<file path="src/rtl/mc_pkg.sv">
// Shared encodings and default sizes for the multi-core controller.
package mc_pkg;

    // The status output is the state encoding itself.
    typedef enum logic [1:0] {
        ST_IDLE    = 2'b00,
        ST_PROCESS = 2'b01,
        ST_TIMEOUT = 2'b10,
        ST_ALLDONE = 2'b11
    } mc_state_e;

    localparam int MC_NUM_CORES = 4;
    localparam int MC_CNT_W     = 16;

endpackage

</file>
<file path="src/rtl/multicore_controller_done_tracker.sv">
// Enable latch, sticky per-core done flags and the all-enabled-cores-done compare.
module done_tracker #(
    parameter int NUM_CORES = 4
) (
    input  logic                 clock,
    input  logic                 rst_n,
    input  logic                 load_i,
    input  logic                 accum_i,
    input  logic [NUM_CORES-1:0] enable_i,
    input  logic [NUM_CORES-1:0] done_i,
    output logic [NUM_CORES-1:0] done_mask_o,
    output logic                 complete_o
);

    logic [NUM_CORES-1:0] en_q;
    logic [NUM_CORES-1:0] mask_q;
    logic [NUM_CORES-1:0] mask_d;

    // Done pulses from cores outside the latched enable set never reach the mask.
    always_comb begin
        mask_d = mask_q | (done_i & en_q);
    end

    // Latch the enable set on an accepted start; accumulate done flags while running.
    always_ff @(posedge clock or negedge rst_n) begin
        if (!rst_n) begin
            en_q   <= '0;
            mask_q <= '0;
        end else if (load_i) begin
            en_q   <= enable_i;
            mask_q <= '0;
        end else if (accum_i) begin
            mask_q <= mask_d;
        end
    end

    // Includes this cycle's done inputs so a core finishing now completes the run now.
    assign complete_o  = (mask_d == en_q);
    assign done_mask_o = mask_q;

endmodule

</file>
<file path="src/rtl/multicore_controller.sv">
// Run sequencer for NUM_CORES cores: start pulses, completion, timeout, abort.
// Command handshake: begin_process is a level sampled only in IDLE (no edge
// detection); clear is honoured only in ALLDONE/TIMEOUT and abort only in PROCESS.
module multicore_controller
    import mc_pkg::*;
#(
    parameter int NUM_CORES = MC_NUM_CORES,
    parameter int CNT_W     = MC_CNT_W
) (
    input  logic                 clock,
    input  logic                 rst_n,
    input  logic                 begin_process,
    input  logic [NUM_CORES-1:0] core_enable,
    input  logic [NUM_CORES-1:0] core_done,
    input  logic                 clear,
    input  logic                 abort,
    input  logic [CNT_W-1:0]     timeout_limit,
    output logic [NUM_CORES-1:0] core_start,
    output logic [1:0]           status,
    output logic [NUM_CORES-1:0] done_mask,
    output logic                 all_done,
    output logic [CNT_W-1:0]     cycle_count
);

    localparam logic [CNT_W-1:0] CNT_ONE = CNT_W'(1);

    mc_state_e            state_q, state_d;
    logic [CNT_W-1:0]     cnt_q, cnt_d;
    logic [NUM_CORES-1:0] start_q, start_d;
    logic                 all_done_q, all_done_d;
    logic [CNT_W-1:0]     cnt_inc;
    logic                 load, accum, complete;

    assign cnt_inc = cnt_q + CNT_ONE;

    done_tracker #(.NUM_CORES(NUM_CORES)) u_tracker (
        .clock       (clock),
        .rst_n       (rst_n),
        .load_i      (load),
        .accum_i     (accum),
        .enable_i    (core_enable),
        .done_i      (core_done),
        .done_mask_o (done_mask),
        .complete_o  (complete)
    );

    // Next state, counter and one-cycle pulses; priority in PROCESS is abort > completion > timeout.
    always_comb begin
        state_d    = state_q;
        cnt_d      = cnt_q;
        start_d    = '0;
        all_done_d = 1'b0;
        load       = 1'b0;
        accum      = 1'b0;
        case (state_q)
            ST_IDLE: begin
                if (begin_process) begin
                    load  = 1'b1;
                    cnt_d = '0;
                    if (core_enable != '0) begin
                        state_d = ST_PROCESS;
                        start_d = core_enable;
                    end else begin
                        state_d    = ST_ALLDONE;
                        all_done_d = 1'b1;
                    end
                end
            end
            ST_PROCESS: begin
                accum = 1'b1;
                cnt_d = (cnt_q == '1) ? cnt_q : cnt_inc;
                if (abort) begin
                    state_d = ST_IDLE;
                end else if (complete) begin
                    state_d    = ST_ALLDONE;
                    all_done_d = 1'b1;
                end else if (timeout_limit != '0 && cnt_inc == timeout_limit) begin
                    state_d = ST_TIMEOUT;
                end
            end
            ST_TIMEOUT, ST_ALLDONE: begin
                if (clear) begin
                    state_d = ST_IDLE;
                end
            end
            default: state_d = ST_IDLE;
        endcase
    end

    // State and registered outputs; reset discards any run in flight.
    always_ff @(posedge clock or negedge rst_n) begin
        if (!rst_n) begin
            state_q    <= ST_IDLE;
            cnt_q      <= '0;
            start_q    <= '0;
            all_done_q <= 1'b0;
        end else begin
            state_q    <= state_d;
            cnt_q      <= cnt_d;
            start_q    <= start_d;
            all_done_q <= all_done_d;
        end
    end

    assign status      = state_q;
    assign core_start  = start_q;
    assign all_done    = all_done_q;
    assign cycle_count = cnt_q;

endmodule

</file>
<file path="config.mk">
export PLATFORM = ihp-sg13g2
export DESIGN_NAME = multicore_controller
export DESIGN_NICKNAME = d
export VERILOG_FILES = /design/src/rtl/mc_pkg.sv /design/src/rtl/multicore_controller_done_tracker.sv /design/src/rtl/multicore_controller.sv
export SDC_FILE = /design/constraint.sdc
export NUM_CORES = 1
export LEC_CHECK = 0
export ABC_AREA = 1
export BUFFER_PORTS_ARGS = -buffer_cell sg13g2_buf_1
export CAP_MARGIN = 20
export CORE_UTILIZATION = 50
export CTS_BUF_LIST = sg13g2_buf_8 sg13g2_buf_16
export CTS_CLUSTER_DIAMETER = 100
export DETAILED_ROUTE_END_ITERATION = 7
export PLACE_DENSITY = 0.78
export SYNTH_ARGS = -nofsm -noshare
export SYNTH_HDL_FRONTEND = slang
export SYNTH_SLANG_ARGS = --single-unit
</file>
<file path="constraint.sdc">
create_clock -name clock -period 2.2 [get_ports clock]
set_input_delay 0.11 -clock clock [delete_from_list [all_inputs] [get_ports clock]]
set_output_delay 0.11 -clock clock [all_outputs]
set_load 0.005 [all_outputs]
</file>
* Word-level counts from Yosys, hierarchy flattened
Cells that the tools add are included.
** Operators by class
- Add/subtract/negate cells :: 1
- Eq/ne operators :: 10
- Mux-type cells :: 23
- Bitwise gates (word level) :: 2
- Reductions and logical operators :: 9
** Operators with widths (number)
- 16-bit two-way mux :: 2
- 16-bit one-hot mux with 2 select lines :: 1
- 4-bit two-way mux :: 5
- 16-bit by 1-bit adder with 16-bit output (second input constant) :: 1
- 16-bit equality test :: 1
- 16-bit equality test (second input constant) :: 1
- 16-bit nonzero test :: 1
- 2-bit two-way mux :: 6
- 1-bit two-way mux :: 7
- 2-bit inequality test (second input constant) :: 3
- 2-bit one-hot mux with 3 select lines :: 1
- 3-bit AND reduction :: 2
- 4-bit AND :: 1
- 2-bit equality test (second input constant) :: 2
- 4-bit equality test :: 1
- 4-bit inequality test (second input constant) :: 1
- 4-bit bitwise OR :: 1
- 2-bit nonzero test :: 2
- 4-bit nonzero test :: 1
- 2-bit by 1-bit equality test with 1-bit output (second input constant) :: 1
- 2-bit zero test :: 1
- 1-bit one-hot mux with 2 select lines :: 1
- 2-bit OR reduction :: 1
- 1-bit logical AND :: 1
** Word-level totals
- Bits in registers :: 31
- Input bits :: 29

* Depth between registers and ports, before layout
Gate-level depths: netlist of the first run.
- Depth in word-level cells :: 7
- Mapped depth :: 17
- Depth with buffers taken out :: 17

* Modules after synthesis
From an unflattened synthesis of the first run, not the netlist that was laid out.
** Second synthesis, totals
- Cells, all modules :: 234
- Area total of the unflattened synthesis :: 3347.5 um^2
** By module, submodules not included
- multicore_controller :: instances 1, cells an instance 187, area an instance 2574.6 um^2
- done_tracker :: instances 1, cells an instance 47, area an instance 772.9 um^2

* Least setup slack after synthesis of the first run
No wires, ideal clock.
- Path type :: register to register
- Start :: register cnt_q[0] (netlist: cycle_count[0])
- End :: register state_q[0] (netlist: status[0])
- Data arrival time :: 1.706 ns
- Required time :: 2.081 ns
- Slack :: 0.375 ns
- Stages on the path, launching flop included :: 16
- Period minus slack after synthesis :: 1.825 ns
- Cells stage by stage :: dfrbpq_1 nand2_2 nor3_2 nand4_1 nor3_2 nand4_1 nor2_2 nand3_1 nand2_1 nand3_1 nand2_1 nand3_1 nand2_2 nand2_1 nand2_1 nand2_1
** On the way
- Word-level cells in the longest chain between the ends :: 5
** Ends and longest elaborated chain
- start: declaration :: line multicore_controller.sv:28 : logic [CNT_W-1:0] cnt_q, cnt_d;
- start signal: assignment :: line multicore_controller.sv:99 : cnt_q <= cnt_d;
- 16-bit by 1-bit adder with 16-bit output :: line multicore_controller.sv:34 : assign cnt_inc = cnt_q + CNT_ONE;
- 16-bit equality test :: line multicore_controller.sv:77 : end else if (timeout_limit != '0 && cnt_inc == timeout_limit) begin
- 1-bit logical AND :: line multicore_controller.sv:77
- 4-bit inequality test (no source line)
- 3-bit AND reduction (no source line)
- end signal: assignment :: line multicore_controller.sv:98 : state_q <= state_d;
- end: declaration :: line multicore_controller.sv:27 : mc_state_e state_q, state_d;
Every way passes these cells.
A chain may end at the register's enable or synchronous reset.

* Final worst setup path of the first run
- Start :: register cnt_q[0] (netlist: cycle_count[0])
- End :: register cnt_q[2] (netlist: cycle_count[2])
** On the way
- Word-level cells in the longest chain between the ends :: 3
- Elaborated cells on any way between the ends :: 6
** Ends and longest elaborated chain (line)
- 16-bit by 1-bit adder with 16-bit output or 16-bit equality test (tied branches) :: multicore_controller.sv:34, multicore_controller.sv:71
- 16-bit two-way mux or 2-bit inequality test (tied branches)
- 16-bit one-hot mux with 2 select lines or 3-bit AND reduction (tied branches)
Parallel ways exist; a longest one is shown, timed or not. The select of a mux whose other input is x is not followed.

==> impl_metrics.py, run 1 <==
metrics = {
    "synthesis": {
        "ys_types": 23,
        "syn_area_per_cell_um2": 14.7,
        "ys_seq_area_frac": 0.475,
        "synth_area_leaders": "dfrbpq_1, nand2_1, o21ai_1, xor2_1, inv_1",
        "synth_nets": 246,
        "ys_ff_latch": 31,
        "synth_warnings": 1,
        "synth_top_area_cell": "dfrbpq_1",
        "synth_top_area_share": 0.475,
        "syn-cell-area_um2": 3200,
        "synth_cells": 217,
    },
    "cts": {
        "clock_tree.root_cell": "buf_8",
        "cts_hold_buffers": 0,
        "clk_pin_slew_ns": 0.02,
        "clockBufferDepth": 2,
        "clk_latency_ns": 0.17,
        "cts_sinks": 31,
        "cts_tree": "built",
        "htree_levels": 3,
        "cts_buffers": 9,
    },
    "critical_path": {
        "critPathBufInv": 2,
        "cp_max_fo": 8,
        "cp.depth": 13,
        "path_cells": "nand2_2 > nor3_2 > nand4_1 > nor3_2 > nand4_1 > nor2_2 > nand3_1 > o21ai_1 > nand2_1 > inv_2 > buf_1 > nand2_1 > o21ai_1",
        "cp-end-kind": "register",
        "worstSetupPathType": "reg2reg",
        "r2r_cells": 13,
        "cpMaxStageDelayCell": "dfrbpq_1",
        "critical_path_arrival_ns": 2.08,
        "worst-endpoint-required_ns": 2.23,
        "cp_top_family": "simple AND/OR/NAND/NOR gates",
        "slowest_delay_ns": 0.25,
        "start_kind": "register",
    },
    "pwr": {
        "p_int_mw": 1.46,
        "ir_worst_vdd_mv": 8.42,
        "leakage_nw": 152,
        "switching_power_uw": 525,
        "seqPwrFrac": 0.523,
        "clkPwrFrac": 0.228,
        "combinationalPowerShare": 0.249,
        "power-per-cell-area_nw_per_um2": 513,
        "swShare": 0.264,
    },
    "floorplanning": {
        "n_tap_cell": 0,
        "die_h_um": 115,
        "core_area_um2": 6020,
        "start_util": 0.531,
        "rows": 20,
        "io_pins": 56,
        "die_x_um": 115,
        "dieArea_um2": 13200,
    },
    "drt": {
        "drtAntennaViolNets": 0,
        "avgViaCountPerCell": 5.46,
        "route.detailed.drc": 0,
        "vias": 1601,
        "drt_iter0_drc": 71,
        "wire_per_inst_um": 21.4,
        "drt_wl_total_um": 6280,
        "drt_pass1_iterations": 4,
    },
    "grt": {
        "grt_pass1_wl_um": 9810,
        "overflow": 0,
        "top_usage_layer": "Metal2",
        "metal3_usage": 0.112,
        "antenna_found_initial": 0,
        "track_usage": 0.0699,
        "grt_pass1_vias": 1661,
        "grt.metal4_usage": 0.00110,
        "grt_util_metal2": 0.173,
        "grt_max_degree": 9,
    },
    "final_layout": {
        "nets": 323,
        "final_area_um2": 3880,
        "drive_gt1_frac": 0.0546,
        "area_growth_pct": 21.3,
        "instances_no_fill": 293,
        "antennaDiodeCount": 0,
        "nFillCells": 323,
    },
    "timing": {
        "holdWs_ns": 0.117,
        "final.setup.worst_slack_ns": 0.152,
        "hold_viol": 0,
        "fin_worst_skew_ns": 0.00361,
        "drv_fanout": 0,
        "slew_headroom": 0.867,
        "slew_viol_final": 0,
        "tightest_slew_ns": 0.333,
        "fin_crit_ns": 2.05,
        "setup_violations": 0,
        "max_freq_mhz": 488,
        "period_share": 0.931,
    },
    "placement": {
        "dp.cells": 279,
        "post_dp_cell_area_um2": 3630,
        "dp_hpwl_um": 5060,
        "numPortBuffers": 55,
        "gp_congestion": 0.487,
        "pre_cts_ws_ns": 0.171,
    },
    "job": {
        "cap_violations": 0,
    },
    "outcome": {
        "outcome": "completed",
    },
    "min_path": {
        "hold_path_depth": 3,
        "hold_class": "in2reg",
    },
}
[cell usage after synthesis, drive strengths merged]
cell type	n
a21o	7
a21oi	4
a22oi	1
buf	3
dfrbpq	31
inv	25
nand2	45
nand2b	10
nand3	13
nand3b	1
nand4	4
nor2	14
nor2b	2
nor3	4
nor4	4
o21ai	30
xnor2	9
xor2	10
[routing by layer]
layer	routed length, µm	vias up
Metal4	84	0
Metal2	3360	691
Metal1	-	889
Metal3	2840	21
Metal5	0	-
[cells by family after synthesis]
group,Yosys count,share of synthesized area
xor gates and xnor gates,19,0.0862
DFF,31,0.475
AOI/OAI and AO/OA,42,0.128
and+or+nand+nor,97,0.256
buffers and inverters,28,0.0550
[path summary, 6_finish.rpt]
path / start / endpoint / slack (ns)
min reg2reg: cycle_count[8] / cycle_count[8] / 0.31
min: core_enable[1] / core_start[1] / 0.12
max in group asynchronous: rst_n / cycle_count[6] / 1.47
max reg2reg: cycle_count[0] / cycle_count[2] / 0.15
min in group asynchronous: rst_n / u_tracker.en_q[3] / 0.20
max: cycle_count[0] / cycle_count[2] / 0.15
[worst reg2reg max path, delay by kind of cell (launching register included)]
kind                   cells  stage delay (ns)
and+or+nand+nor            9             1.23
DFF                        1             0.25
buffers and inverters      2             0.23
AOI/OAI and AO/OA          2             0.20
[sequential cells by signal, summed over array words and instances, names as in the netlist]
| name | cells |
|---|---|
| cycle_count | 16 |
| core_start | 4 |
| u_tracker.done_mask_o | 4 |
| u_tracker.en_q | 4 |
| status | 2 |
| all_done | 1 |
[area by class of cell]
type	instances	area [µm²]	share of cell area
Inverter	25	138	0.0355
Clock inverter	1	5.44	0.00140
Timing Repair Buffer	69	501	0.129
Sequential cell	31	1520	0.391
Multi-Input combinational cell	158	1500	0.388
Clock buffer	9	212	0.0547
[through the flow]
step / utilization / TNS (ns) / total power [mW]
after floorplan: - / 0 / 1.38
after global placement: 0.603 / 0 / 1.53
after detailed placement: 0.603 / 0 / 1.54
after CTS: 0.639 / 0 / 2.00
after global routing: 0.644 / -0.274 / 2.10
final: 0.644 / 0 / 1.99
[cell usage in the layout, fill, tap and decap left out]
master / count
xnor2_1: 9
nor3_1: 2
a21o_1: 7
nand4_1: 4
o21ai_1: 30
nor4_1: 4
dfrbpq_1: 31
buf_8: 9
inv_2: 1
a22oi_1: 1
nand3b_1: 1
buf_1: 69
nand2b_1: 10
nand3_1: 13
nor3_2: 2
nor2b_1: 2
inv_1: 25
nor2_2: 2
a21oi_1: 4
nor2_1: 12
nand2_1: 43
nand2_2: 2
xor2_1: 10
[timing repair]
action | in CTS | in global routing
resized for setup | 0 | 0
setup buffers | 0 | 4
setup endpoints to repair | 0 | 11
[power groups by stage]
stage	logic (mW)	clock network (mW)	registers [mW]
after floorplan	0.348	0	1.03
after global placement	0.492	0	1.04
after detailed placement	0.497	0	1.05
after CTS	0.501	0.461	1.04
after global routing	0.564	0.483	1.05
final	0.496	0.454	1.04
No activity file was read; power rests on OpenSTA's default activity.
==> run 2, diff against run 1 <==
--- a/config.mk
+++ b/config.mk
@@ -8,7 +8,7 @@
 export ABC_AREA = 1
 export BUFFER_PORTS_ARGS = -buffer_cell sg13g2_buf_1
 export CAP_MARGIN = 20
-export CORE_UTILIZATION = 50
+export CORE_UTILIZATION = 48
 export CTS_BUF_LIST = sg13g2_buf_8 sg13g2_buf_16
 export CTS_CLUSTER_DIAMETER = 100
 export DETAILED_ROUTE_END_ITERATION = 7
==> constraint.sdc (replaced) <==
create_clock -name clock -period 1.7 [get_ports clock]
set_input_delay 0.085 -clock clock [delete_from_list [all_inputs] [get_ports clock]]
set_output_delay 0.085 -clock clock [all_outputs]
set_load 0.005 [all_outputs]
==> run 2 against run 1 <==
Net effect:
- the flow now finishes with violations (negative setup slack)
- setup slack got worse by 0.24 ns
- critical path depth rose by 5
- clock skew barely moved
- power rose by 39%
- clock power rose by 36%
- die area rose by 2.9%
- clock-buffer cell count did not move
- sequential power rose by 29%
- cell area rose by 7.0%
- critical path type unchanged
- critical endpoint is now status[0]
- largest power group unchanged
==> impl_metrics.py, run 2 (synthesis results as in run 1) <==
metrics = {
    "outcome": {
        "outcome": "finished with violations",
        "violations": "negative setup slack",
    },
    "cts": {
        "clk_latency_ns": 0.17,
        "clockBufferDepth": 2,
        "clock_tree.root_cell": "buf_8",
        "clk_pin_slew_ns": 0.03,
        "cts_buffers": 9,
        "cts_hold_buffers": 0,
        "cts_tree": "built",
        "cts_sinks": 31,
        "htree_levels": 3,
    },
    "timing": {
        "finalSetupTns_ns": -0.535,
        "max_freq_mhz": 561,
        "slew_headroom": 0.854,
        "period_share": 1.05,
        "drv_fanout": 0,
        "hold_viol": 0,
        "tightest_slew_ns": 0.365,
        "setup_violations": 16,
        "rsz0062_at_grt": "true",
        "final.setup.worst_slack_ns": -0.0828,
        "slew_viol_final": 0,
        "fin_crit_ns": 1.78,
        "fin_worst_skew_ns": 0.00337,
    },
    "placement": {
        "pre_cts_ws_ns": -0.0352,
        "dp.cells": 286,
        "dp_hpwl_um": 5190,
        "numPortBuffers": 55,
        "gp_congestion": 0.489,
    },
    "pwr": {
        "power-per-cell-area_nw_per_um2": 665,
        "leakage_nw": 165,
        "total_power_mw": 2.76,
        "ir_worst_vdd_mv": 4.05,
    },
    "drt": {
        "drtAntennaViolNets": 0,
        "wl_metal3_um": 2660,
        "vias": 1700,
        "wl_metal2_um": 4010,
        "drt_iter0_drc": 63,
        "route.metal4.wl_um": 81,
        "drt_wl_total_um": 6760,
        "drt_pass1_iterations": 4,
        "wire_per_inst_um": 21.6,
        "avgViaCountPerCell": 5.43,
        "route.detailed.drc": 0,
    },
    "final_layout": {
        "drive_gt1_frac": 0.157,
        "instances_no_fill": 313,
        "area_growth_pct": 29.8,
        "nets": 337,
        "final_common_cell": "buf_1",
        "antennaDiodeCount": 0,
        "post-route-util": 0.645,
        "largest_register_ffs": 16,
        "mostFrequentLayoutCells": "buf_1, o21ai_1, inv_1",
    },
    "critical_path": {
        "cpMaxStageDelayCell": "dfrbpq_2",
        "cp-end-kind": "register",
        "cp_max_fo": 4,
        "worst-endpoint-required_ns": 1.75,
        "path_cells": "nand2_2 > nor3_2 > nand4_1 > nor3_2 > nand4_1 > nor2_2 > nand3_1 > buf_4 > buf_1 > nand2_2 > nand2_2 > nand2_2 > nor2_2 > nand3_1 > nand2_2 > nand2_2 > nand2_2 > nand2_2",
        "start_kind": "register",
        "slowest_delay_ns": 0.19,
        "cpMostUsedCell": "nand2_2",
        "worstSetupPathType": "reg2reg",
        "critical_path_arrival_ns": 1.83,
    },
    "floorplanning": {
        "rows": 21,
        "start_util": 0.497,
        "n_tap_cell": 0,
        "die_h_um": 117,
        "core_area_um2": 6440,
        "die_x_um": 117,
        "io_pins": 56,
        "dieArea_um2": 13600,
    },
    "grt": {
        "antenna_found_initial": 0,
        "grt_pass1_wl_um": 10700,
        "grt_pass1_vias": 1756,
        "track_usage": 0.0694,
        "overflow": 0,
        "grt_max_degree": 9,
    },
    "min_path": {
        "hold_class": "in2reg",
    },
    "job": {
        "cap_violations": 0,
    },
}
[run 2: changes by cell type in the layout (fill, tap and decap cells not counted), sizes merged]
cell  before  now
buf       78   92
inv       26   32
[run 2: routing by layer]
metal,share of wire,track usage,up-vias
Metal1,-,-,926
Metal2,0.59,0.187,751
Metal3,0.39,0.102,23
Metal4,0.012,0,0
Metal5,0,0,-
[run 2: repair_timing]
| item | in CTS | in global routing |
|---|---|---|
| pin swaps | 8 | 15 |
| setup endpoints to repair | 4 | 17 |
| gates resized for setup | 5 | 23 |
| hold endpoints to repair | 0 | 0 |
| setup buffers | 8 | 6 |
[run 2: critical path: cells and delay by family (launching register included)]
kind | cells | cell delay (ns)
AND/OR/NAND/NOR | 16 | 1.32
flip-flops | 1 | 0.19
buffers and inverters | 2 | 0.18
[run 2: cell type report]
type	count	area, µm²
sequential	31	1520
clock buffer	9	212
multi-input combinational	158	1590
inverter	25	142
clock inverter	7	38.1
fill	339	2290
timing repair buffer	83	648
[run 2: path summary, 6_finish.rpt]
kind,from,end,slack (ns),cells after the start
worst min-delay path,core_enable[1],core_start[1],0.09,3
worst max-delay path,cycle_count[0],status[0],-0.08,18
worst min register to register,cycle_count[3],cycle_count[3],0.30,2
max in group asynchronous,rst_n,core_start[1],1.23,2
worst max register to register,cycle_count[0],status[0],-0.08,18
min in group asynchronous,rst_n,status[0],0.17,1
[run 2: power breakdown]
part,internal (mW),switching [mW]
sequential,1.25,0.0841
clock,0.400,0.217
combinational,0.339,0.468
[run 2: metrics by stage]
stage	area, µm²	hold slack [ns]
4_1_cts	4030	0.0871
5_1_grt	4150	0.101
2_1_floorplan	3210	0.182
3_3_place_gp	3710	0.264
3_5_place_dp	3710	0.262
6_report	4150	0.0925
==> run 3, diff against run 2 <==
--- a/config.mk
+++ b/config.mk
@@ -13,6 +13,7 @@
 export CTS_CLUSTER_DIAMETER = 100
 export DETAILED_ROUTE_END_ITERATION = 7
 export PLACE_DENSITY = 0.78
+export REMOVE_ABC_BUFFERS = 1
 export SYNTH_ARGS = -nofsm -noshare
 export SYNTH_HDL_FRONTEND = slang
 export SYNTH_SLANG_ARGS = --single-unit
==> constraint.sdc (replaced) <==
create_clock -name clock -period 1.6 [get_ports clock]
set_input_delay 0.08 -clock clock [delete_from_list [all_inputs] [get_ports clock]]
set_output_delay 0.08 -clock clock [all_outputs]
set_load 0.005 [all_outputs]
==> run 3 against run 2 <==
Net effect:
- the run still ends with negative setup slack unresolved
- combinational power up 9.9%
- sequential share of layout area shrank 0.35 points
- worst hold slack lost 0.0039 ns
- utilization grew 0.54 points
- wire length shrank 3.9%
- sequential cell count stayed put
- setup slack lost 0.083 ns
- non-clock buffer count up 13
==> impl_metrics.py, run 3 (synthesis results as in run 1) <==
metrics = {
    "critical_path": {
        "path_cells": "inv_1 > nor3_2 > nand4_1 > nor3_2 > nand4_1 > buf_2 > buf_4 > xnor2_1 > xor2_1 > nand2_1 > nor2_2 > nand3_1 > nand2_2 > nand2_1 > nand2_1 > nand2_1",
        "critical_path_arrival_ns": 1.81,
        "reg2reg_setup_slack_ns": -0.17,
        "cp-end-kind": "register",
        "r2r_cells": 16,
        "critPathBufInv": 3,
        "start_kind": "register",
        "cp_top_family": "simple AND/OR/NAND/NOR gates",
        "worst-endpoint-required_ns": 1.65,
        "slowest_delay_ns": 0.20,
        "rr_endpoint": "status[0]",
        "worstSetupPathType": "reg2reg",
        "cpMostUsedCell": "nand2_1",
        "cp_max_fo": 3,
        "r2r-start": "cycle_count[3]",
        "cpMaxStageDelayCell": "nand4_1",
    },
    "final_layout": {
        "nets": 350,
        "final_common_cell": "buf_1",
        "largest_register_ffs": 16,
        "area_growth_pct": 30.9,
        "nFillCells": 346,
        "drive_gt1_frac": 0.119,
        "mostFrequentLayoutCells": "buf_1, nand2_1, o21ai_1",
        "antennaDiodeCount": 0,
        "instances_no_fill": 320,
    },
    "drt": {
        "drtAntennaViolNets": 0,
        "avgViaCountPerCell": 5.20,
        "wl_metal3_um": 2560,
        "vias": 1663,
        "drt_wl_total_um": 6490,
        "wl_metal2_um": 3910,
        "drt_iter0_drc": 35,
        "route.detailed.drc": 0,
        "route.metal4.wl_um": 19,
        "wire_per_inst_um": 20.3,
        "drt_pass1_iterations": 4,
    },
    "cts": {
        "clk_latency_ns": 0.16,
        "cts_hold_buffers": 0,
        "clock_tree.root_cell": "buf_8",
        "cts_tree": "built",
        "cts_sinks": 31,
        "clockBufferDepth": 2,
        "htree_levels": 3,
        "clk_pin_slew_ns": 0.02,
        "cts_buffers": 9,
    },
    "pwr": {
        "power-per-cell-area_nw_per_um2": 699,
        "leakage_nw": 161,
        "ir_worst_vdd_mv": 12.8,
    },
    "timing": {
        "rsz0062_at_grt": "true",
        "slew_headroom": 0.871,
        "holdWs_ns": 0.0886,
        "period_share": 1.10,
        "fin_crit_ns": 1.77,
        "drv_fanout": 0,
        "max_freq_mhz": 566,
        "fin_worst_skew_ns": 0.000899,
        "tightest_slew_ns": 0.322,
        "setup_violations": 17,
        "hold_viol": 0,
        "slew_viol_final": 0,
        "final.setup.worst_slack_ns": -0.166,
    },
    "grt": {
        "overflow": 0,
        "antenna_found_initial": 0,
        "grt_pass1_wl_um": 10500,
        "grt_pass1_vias": 1748,
        "grt_max_degree": 9,
        "track_usage": 0.0678,
    },
    "floorplanning": {
        "start_util": 0.497,
        "die_x_um": 117,
        "rows": 21,
        "die_h_um": 117,
        "dieArea_um2": 13600,
        "io_pins": 56,
        "n_tap_cell": 0,
        "core_area_um2": 6440,
    },
    "outcome": {
        "violations": "negative setup slack",
        "outcome": "finished with violations",
    },
    "placement": {
        "numPortBuffers": 55,
        "gp_congestion": 0.510,
        "dp.cells": 307,
        "dp_hpwl_um": 5350,
    },
    "job": {
        "cap_violations": 0,
    },
    "min_path": {
        "min_from": "core_enable[3]",
        "min_to": "core_start[3]",
        "hold_class": "in2reg",
        "hold_path_depth": 3,
    },
}
run 3: worst max-delay path by stage:
stage / endpoint / cells past startpoint / startpoint
CTS: status[0] / 16 / cycle_count[1]
floorplan: status[0] / 15 / cycle_count[0]
detailed placement: status[0] / 16 / cycle_count[1]
global placement: status[0] / 16 / cycle_count[3]
finish: status[0] / 16 / cycle_count[3]
global route: status[0] / 16 / cycle_count[1]
run 3: tightest hold or removal path: stages:
cell    delay [ns]
buf_1         0.05
inv_1         0.04
nor2_1        0.04
run 3: per-layer routing:
layer,vias to the layer above,part of all wire,track usage
Metal5,-,0,0
Metal3,8,0.39,0.0979
Metal1,948,-,-
Metal4,0,0.0029,0
Metal2,707,0.60,0.185
run 3: layout make-up:
type                    instances  area, µm²  area share
repair buffers                 96        758       0.181
flip-flops and latches         31       1520       0.364
multi-input cells             158       1550       0.370
clock buffers                   9        212      0.0507
clock inverters                 1       5.44     0.00130
inverters                      25        140      0.0334
run 3: power by group:
part	internal, mW	total [mW]	switching, mW
sequential	1.33	1.41	0.0840
combinational	0.396	0.887	0.491
clock	0.413	0.625	0.212
run 3: per-stage QoR:
stage,setup TNS [ns],setup WS [ns],util,total power [mW],cell area [µm²]
global placement,-1.28,-0.0959,0.598,2.18,3850
floorplan,-3.32,-0.225,-,1.86,3160
global route,-4.36,-0.314,0.650,3.09,4190
finish,-1.96,-0.166,0.650,2.93,4190
CTS,-2.02,-0.133,0.648,2.94,4170
detailed placement,-2.04,-0.144,0.598,2.20,3850
run 3: repair_timing:
item                       4_1_cts  5_1_grt
setup endpoints to repair       17       18
setup buffers                    2        1
pin swaps                        1        2
resized for setup               16        3
